$ cat src/rtl/led_mode_sequencer.sv
// LED mode sequencer: the center button cycles SWITCH/COUNT/SHIFT/BLINK and the
// up button pauses the pattern prescaler. All outputs come straight from flops.
module led_mode_sequencer #(
  parameter int unsigned TICK_DIV = 25000000
) (
  input  logic       clk,
  input  logic       rst,
  input  logic       button_center_db,
  input  logic       button_up_db,
  input  logic [7:0] sw,
  output logic [7:0] led,
  output logic [1:0] mode,
  output logic       paused
);

  localparam int CNT_W = $clog2(TICK_DIV);
  localparam logic [CNT_W-1:0] CNT_MAX = CNT_W'(TICK_DIV - 1);

  typedef enum logic [1:0] {
    MODE_SWITCH = 2'b00,
    MODE_COUNT  = 2'b01,
    MODE_SHIFT  = 2'b10,
    MODE_BLINK  = 2'b11
  } mode_e;

  mode_e            mode_q, mode_d, mode_next;
  logic             paused_q, paused_d;
  logic [7:0]       pattern_q, pattern_d;
  logic [7:0]       led_q, led_d;
  logic [CNT_W-1:0] presc_q, presc_d;
  logic             center_hist_q, center_hist_d;
  logic             up_hist_q, up_hist_d;
  logic             center_press, up_press, tick;

  // Button history tracks the level even in reset, so a button held across
  // reset release is seen as already pressed and yields no edge.
  always_ff @(posedge clk) begin
    center_hist_q <= center_hist_d;
    up_hist_q     <= up_hist_d;
    if (rst) begin
      mode_q    <= MODE_SWITCH;
      paused_q  <= 1'b0;
      pattern_q <= 8'h00;
      presc_q   <= '0;
      led_q     <= 8'h00;
    end else begin
      mode_q    <= mode_d;
      paused_q  <= paused_d;
      pattern_q <= pattern_d;
      presc_q   <= presc_d;
      led_q     <= led_d;
    end
  end

  always_comb begin
    center_hist_d = button_center_db;
    up_hist_d     = button_up_db;
    center_press  = button_center_db & ~center_hist_q;
    up_press      = button_up_db & ~up_hist_q;
    tick          = ~paused_q && (presc_q == CNT_MAX);
    mode_next     = mode_e'(mode_q + 2'd1);

    mode_d    = mode_q;
    paused_d  = paused_q ^ up_press;
    pattern_d = pattern_q;
    presc_d   = presc_q;

    if (center_press) begin
      // A mode change discards any coincident tick and restarts the prescaler.
      mode_d  = mode_next;
      presc_d = '0;
      case (mode_next)
        MODE_COUNT: pattern_d = 8'h00;
        MODE_SHIFT: pattern_d = 8'h01;
        MODE_BLINK: pattern_d = 8'hFF;
        default:    pattern_d = 8'h00;
      endcase
    end else begin
      if (!paused_q) begin
        presc_d = tick ? '0 : presc_q + CNT_W'(1);
      end
      if (tick) begin
        case (mode_q)
          MODE_COUNT: pattern_d = pattern_q + 8'd1;
          MODE_SHIFT: pattern_d = {pattern_q[6:0], pattern_q[7]};
          MODE_BLINK: pattern_d = ~pattern_q;
          default:    pattern_d = pattern_q;
        endcase
      end
    end

    // led mirrors the pattern register exactly outside SWITCH mode.
    led_d = (mode_d == MODE_SWITCH) ? sw : pattern_d;
  end

  assign led    = led_q;
  assign mode   = mode_q;
  assign paused = paused_q;

endmodule

$ cat config.mk
export PLATFORM = asap7
export DESIGN_NAME = led_mode_sequencer
export DESIGN_NICKNAME = d
export VERILOG_FILES = /design/src/rtl/led_mode_sequencer.sv
export SDC_FILE = /design/constraint.sdc
export NUM_CORES = 1
export LEC_CHECK = 0
export BUFFER_PORTS_ARGS = -buffer_cell BUFx4_ASAP7_75t_R
export CAP_MARGIN = 5
export CORE_ASPECT_RATIO = 1.1
export CORE_UTILIZATION = 60
export CORNER = WC
export DETAILED_ROUTE_END_ITERATION = 10
export GPL_TIMING_DRIVEN = 0
export PLACE_DENSITY = 0.81
export SLEW_MARGIN = 40
export SYNTH_ARGS = -nofsm -noshare
export SYNTH_HDL_FRONTEND = slang
export SYNTH_SLANG_ARGS = --single-unit
export TNS_END_PERCENT = 100
$ cat constraint.sdc
# times in ps, capacitances in fF
create_clock -name clk -period 540 [get_ports clk]
set_input_delay 108 -clock clk [delete_from_list [all_inputs] [get_ports clk]]
set_output_delay 108 -clock clk [all_outputs]
set_load 0.5 [all_outputs]
==> results of run 1 <==
-- layer usage --
layer / wire length, µm / track usage [%] / share of wire [%]
M7: 0 / 0 / 0
M6: 0 / 0 / 0
M5: 15 / 2.69 / 2.2
M4: 66 / 2.79 / 9.5
M3: 379 / 19.7 / 55
M2: 232 / 17.1 / 33
-- cell families after synthesis --
kind of cell              after synthesis
AOI/OAI and AO/OA                      67
xor gates and xnor gates               12
buffers and inverters                  46
DFF                                    46
and+or+nand+nor                       132
-- registers in the layout, indices dropped and copies added, names as in the netlist --
| register | cells |
|---|---|
| presc_q | 25 |
| center_hist_q | 1 |
| pattern_q | 8 |
| led | 8 |
| paused | 1 |
| mode | 2 |
| up_hist_q | 1 |
-- where the power goes --
| group | switching [µW] | internal [µW] |
|---|---|---|
| registers | 1.39 | 82.2 |
| clock network | 25.3 | 17.5 |
| logic | 11.3 | 13.1 |
-- stage by stage --
stage               power (µW)  hold slack [ps]
global route               155             22.1
floorplan                  104             92.0
detailed placement         111              101
finish                     151             29.9
CTS                        152             27.2
global placement           111              101
-- worst paths after layout --
check / startpoint / endpoint / cells past startpoint
worst min register to register: presc_q[7]$_SDFFE_PP0N_ / presc_q[7]$_SDFFE_PP0N_ / 2
worst max-delay path: presc_q[21]$_SDFFE_PP0N_ / led[3]$_SDFF_PP0_ / 8
worst min-delay path: button_up_db / up_hist_q$_DFF_P_ / 1
worst max register to register: presc_q[21]$_SDFFE_PP0N_ / led[3]$_SDFF_PP0_ / 8
-- what timing repair did --
action / 4_1_cts / 5_1_grt
setup endpoints to repair: 1 / 1
gates resized for setup: 0 / 0
pin swaps: 1 / 0
setup buffers: 5 / 1
cloned: 0 / 0
-- layout by cell type, fill, tap and decap left out, types with 2 or more instances in the layout --
cell	instances
BUFx3	2
AND3x1	21
OR5x1	8
AOI211x1	2
OA211x2	10
BUFx2	32
BUFx4	22
XOR2x2	8
AND4x1	2
OAI21x1	10
XNOR2x2	4
AO221x1	2
AO21x1	9
NAND2x1	26
OR4x2	2
DFFHQNx1	46
INVx1	21
AND2x2	17
NOR2x1	9
OR3x1	19
OR4x1	15
BUFx6f	2
OR2x2	6
AOI21x1	7
OA21x2	20
AO32x1	3
OR2x4	2
-- worst max-delay path, delay by kind of cell, from the launching register on --
kind | cells | cell delay [ps]
AND/OR/NAND/NOR | 5 | 304
flip-flops | 1 | 111
AO/OA/AOI/OAI | 1 | 55
buffers and inverters | 2 | 64
-- area by class of cell --
cell class	instances	area share, %
clock buffers	8	1.74
well taps	60	4.02
flip-flops and latches	46	30.8
multi-input cells	211	50.6
plain buffers	24	4.42
inverters	22	2.24
repair buffers	28	6.16
==> results by group, run 1 <==
STA
  • Worst Skew: roughly 8.4 ps
  • Setup WS post-layout: around 8.4 ps
  • Fin crit period: 532 ps
  • Final Hold Vio Count: 0
  • Tightest Pin Transition: 92.7 ps
  • Pins Over Slew Limit: 0
  • RSZ-0062 raised after global routing: false
  • Max Freq: approximately 1.9 GHz
  • Final worst-path cycle share: between 90% and 100%
  • Final setup viols: 0
  • Slew Limit Headroom: between 70% and 80%
  • TNS Setup: 0 ps

Placed design
  • GPL Wtd Cong: between 0.5 and 0.6
  • Port-buffer cells: 22
  • Placed standard-cell area: about 42 µm²
  • Placed Cells: ~390
  • Final HPWL DP: 504 µm
  • Pre-CTS setup slack: -12.0 ps

Yosys
  • Synth area leaders: DFFHQNx1 (35%), NAND2x1 (5.9%), OA21x2 (5.3%)
  • Yosys cell types: 36
  • Simple-Gate Fraction of Synth Area: roughly a third
  • Post-synthesis instance total: ~300
  • Synthesized flop and latch total: 46
  • Net Count, Synth: 315
  • Main combinational cell family by area after synthesis: simple AND/OR/NAND/NOR gates
  • Mapped Area: between 30 and 40 µm²
  • YS warnings: 1
  • Most common cell in the synthesized netlist: DFFHQNx1
  • Top cells by count, synth: DFFHQNx1 (46), NAND2x1 (26), AND3x1 (21), INVx1 (21)
  • Xor and xnor area share after synthesis: between 5 and 6%
  • Seq/Total Area, Yosys: around a third
  • Mean instance size in the synthesized netlist: approximately 0.13 µm²
  • Adder-cell share of the synthesized area: 0%
  • Leading area contributor after synthesis: DFFHQNx1
  • Synth async-reset ratio: 0%
  • Compound-cell area share of the yosys netlist: between 20% and 30%
  • Top FF cell, synth: DFFHQNx1
  • Yosys top cell area share: 35.0%

Route
  • Via count: 2780
  • WL per Instance: between 1.5 and 2 µm
  • DR pass1 iterations: 4
  • DRT iter0 DRCs: 52
  • Vias per cell: around 7.0
  • Drc violations: 0
  • Routed Wire Length: between 600 and 700 µm
  • Final ANT Viol Nets: 0

Cells and area
  • Area Overhead vs Synth: 13.5%
  • Finished Layout Cells: roughly 400
  • Nets@finish: 350
  • Diode count: 0
  • Final core utilization: 71.1%
  • Multi-input gate area: about 22 µm²
  • Cell area after layout: about 44 µm²
  • Fillers: 360
  • Share of layout cells above drive strength 1: between 30% and 40%
  • Register area: between 10 and 15 µm²

Clock tree
  • # H-tree levels: 2
  • Cts hold-fix bufs: 0
  • CTS Buffer Depth: 2
  • CTS Buf Count: 5
  • Root buf cell: BUFx2
  • Clock sink total: between 40 and 50
  • Worst skew pair latency: between 80 and 90 ps
  • TritonCTS clock tree: built
  • Clock Pin Slew Worst Setup and Hold Paths: between 60 and 70 ps

Worst setup path
  • Slowest-stage cell, CP: DFFHQNx1
  • Startpoint type of the worst setup path: flop
  • CP Data Required Time: roughly 630 ps
  • Crit Path Max Fanout: 8
  • Crit Path Class: flop to flop
  • Reg2reg setup slack: approximately 8.4 ps
  • Critical Path, Cell by Cell: OR3x1 > OR5x1 > OR5x1 > BUFx6f > AND2x4 > OR3x1 > OA211x2 > BUFx6f
  • Slowest stage delay, CP: 111 ps
  • Critical Path End Type: flop
  • WP data arrival: 620 ps

Floorplan
  • Core box area: ~61 µm²
  • Die Y-Extent: between 10 and 15 µm
  • Initial Utilization: a little over three fifths
  • Die area: about 100 µm²
  • Die width: slightly below 10 µm
  • Number of top-level pins: 23
  • Row count: 30

Run
  • Max-cap violations: 0

Global routing
  • GRT Total Usage: just under 9%
  • Largest net degree at the start of global routing: 14
  • Global-route wire length before repair: 1.12 mm
  • GRT Residual Overflow: 0
  • Vias in the first global route: 2595

Power and ir drop
  • Leak pwr: about 0.57 µW
  • Peak supply drop: between 1000 and 1500 µV
  • Power density over cell area: 3480 nW/µm²

Hold path
  • Hold Crit Class: primary input to flop

Outcome
  • Status: completed
Note: power is estimated with default switching activity, not from simulation.
==> run 2, diff against run 1 <==
--- a/config.mk
+++ b/config.mk
@@ -10,6 +10,7 @@
 export CORE_ASPECT_RATIO = 1.1
 export CORE_UTILIZATION = 60
 export CORNER = WC
+export CTS_BUF_LIST = BUFx8_ASAP7_75t_R
 export DETAILED_ROUTE_END_ITERATION = 10
 export GPL_TIMING_DRIVEN = 0
 export PLACE_DENSITY = 0.81
==> run 2 against run 1 <==
Against the previous run:
- clock power grew 32%
- combinational power is essentially flat
- critical path depth is the same
- worst hold slack gained 25 ps
- sequential power grew 0.7%
- non-clock buffer count shrank 2
- cell area grew 0.57%
- maximum frequency grew 1.2%
- clock skew shrank 4.2 ps
- count of clock-buffer cells in the layout shrank 2
- worst setup slack gained 6.3 ps
- largest power group unchanged
- first-iteration DRC count shrank 40%
==> results by group, run 2 (synthesized netlist as in run 1, its figures left out) <==
Worst setup path
  • Crit Path Max Fanout: 8
  • Startpoint type of the worst setup path: flop
  • Critical Path End Type: flop
  • Worst r2r src: presc_q[1]$_SDFFE_PP0N_
  • R2R cell count: 8
  • CP Data Required Time: between 600 and 700 ps
  • Slowest-stage cell, CP: DFFHQNx1
  • WP data arrival: ~600 ps
  • WP buf/inv: 2
  • Crit Path Class: flop to flop
  • Reg2reg setup slack: 15 ps
  • Critical Path, Cell by Cell: OR4x1 > OR5x1 > OR5x1 > BUFx6f > AND2x4 > OR3x1 > OA211x2 > BUFx6f
  • Kind of cell adding the most delay to the critical path: simple AND/OR/NAND/NOR gates
  • R2R Path End: led[3]$_SDFF_PP0_
  • Slowest stage delay, CP: about 95 ps

Route
  • WL per Instance: roughly 1.7 µm
  • Drc violations: 0
  • DRT iter0 DRCs: 31
  • M2 WL: ~240 µm
  • Vias per cell: 7.05
  • Routed wl M4: 61 µm
  • Via count: 2800
  • M3 wire length: about 370 µm
  • DR pass1 iterations: 4
  • Final ANT Viol Nets: 0
  • Routed Wire Length: roughly 690 µm

Placed design
  • GPL Wtd Cong: approximately 0.53
  • Final HPWL DP: about 500 µm
  • Port-buffer cells: 22
  • Pre-CTS setup slack: -12.0 ps

Clock tree
  • Clock sink total: between 40 and 50
  • Root buf cell: BUFx8
  • CTS Buffer Depth: 2
  • PostCTS Resize Cnt: 0
  • Worst skew pair latency: roughly 70 ps
  • Cts hold-fix bufs: 0
  • Clock Pin Slew Worst Setup and Hold Paths: roughly 26 ps
  • # H-tree levels: 2
  • TritonCTS clock tree: built
  • CTS Buf Count: 5

Cells and area
  • Diode count: 0
  • Fillers: between 300 and 400
  • Max reg flops: 25
  • Biggest register: presc_q
  • Share of layout cells above drive strength 1: approximately 39%
  • Area Overhead vs Synth: 14.2%
  • Most frequent cells in the layout: DFFHQNx1 (46), NAND2x1 (26), BUFx2 (24)
  • Nets@finish: approximately 350
  • Most common cell after layout, fill and taps aside: DFFHQNx1

STA
  • Final Hold Vio Count: 0
  • Final setup viols: 0
  • RSZ-0062 raised after global routing: false
  • Fin crit period: around 530 ps
  • Pins Over Slew Limit: 0
  • Tightest Pin Transition: a little over 90 ps
  • Worst Skew: 4.16 ps
  • Max Freq: around 1.9 GHz
  • Final worst-path cycle share: 97.3%
  • Slew Limit Headroom: between 70 and 80%
  • Setup WS post-layout: 14.6 ps

Global routing
  • Largest net degree at the start of global routing: 14
  • Vias in the first global route: about 2600
  • GRT Residual Overflow: 0
  • Global-route wire length before repair: roughly 1.1 mm
  • GRT Total Usage: about 8.7%

Floorplan
  • Initial Utilization: about 63%
  • Die area: between 90 and 100 µm²
  • Row count: 30
  • Core box area: ~61 µm²
  • Die Y-Extent: between 10 and 15 µm
  • Die width: roughly 9.6 µm
  • Number of top-level pins: 23

Hold path
  • Worst hold stages: 1
  • Min-Delay Startpoint: button_up_db
  • Hold Crit Class: primary input to flop
  • Worst Hold End: up_hist_q$_DFF_P_

Power and ir drop
  • Leak pwr: between 0.5 and 0.6 µW
  • Peak supply drop: 1540 µV
  • Power density over cell area: 3780 nW/µm²
  • Final Power: around 170 µW

Run
  • Max-cap violations: 0

Outcome
  • Status: completed
## run 2: changes by cell type in the layout (fill, tap and decap cells not counted), sizes merged
| cell | previous run | this run |
|---|---|---|
| INV | 22 | 24 |
| BUF | 60 | 56 |
## run 2: cell type report
cell class	count	area, µm²	area share, %
multi-input cells	211	22.0	50.3
flip-flops and latches	46	13.4	30.6
repair buffers	26	2.54	5.79
plain buffers	24	1.92	4.39
well taps	60	1.75	3.99
clock buffers	6	1.05	2.40
inverters	22	0.977	2.23
clock inverters	2	0.102	0.233
## run 2: what timing repair did
item	CTS	global route
setup buffers	2	2
pin swaps	1	0
endpoints found under the setup margin	1	1
gates cloned	0	0
endpoints found under the hold margin	0	0
## run 2: metrics by stage
step / setup TNS [ps] / std cells / utilization [%] / hold WS [ps] / area, µm²
floorplan: 0 / 303 / - / 92.0 / 38.4
detailed placement: -12.0 / 385 / 69.2 / 101 / 42.4
global route: 0 / 397 / 71.5 / 53.5 / 43.8
global placement: -8.01 / 385 / 69.2 / 101 / 42.4
CTS: 0 / 395 / 71.3 / 54.8 / 43.7
finish: 0 / 397 / 71.5 / 55.2 / 43.8
## run 2: report_power, final
part | internal (µW) | total [µW] | switching [µW]
clock | 30.2 | 56.6 | 26.3
sequential | 82.7 | 84.3 | 1.45
combinational | 13.0 | 24.6 | 11.1
total | 126 | 165 | 38.9
## run 2: worst max path at each step
stage | start | to | slack (ps) | cells past startpoint
floorplan | presc_q[0]$_SDFFE_PP0N_ | presc_q[24]$_SDFFE_PP0N_ | 16 | 7
global placement | presc_q[0]$_SDFFE_PP0N_ | presc_q[24]$_SDFFE_PP0N_ | -8 | 7
detailed placement | presc_q[0]$_SDFFE_PP0N_ | presc_q[24]$_SDFFE_PP0N_ | -12 | 7
CTS | presc_q[20]$_SDFFE_PP0N_ | led[3]$_SDFF_PP0_ | 7 | 8
global route | presc_q[21]$_SDFFE_PP0N_ | led[3]$_SDFF_PP0_ | 6 | 8
finish | presc_q[1]$_SDFFE_PP0N_ | led[3]$_SDFF_PP0_ | 15 | 8
## run 2: metal layers
layer,up-vias,global-route usage (%),part of all wire (%)
M1,1132,-,-
M7,-,0,0
M3,137,19.5,54
M5,0,2.81,2.2
M2,1510,17.0,35
M4,21,2.53,8.8
M6,0,0,0
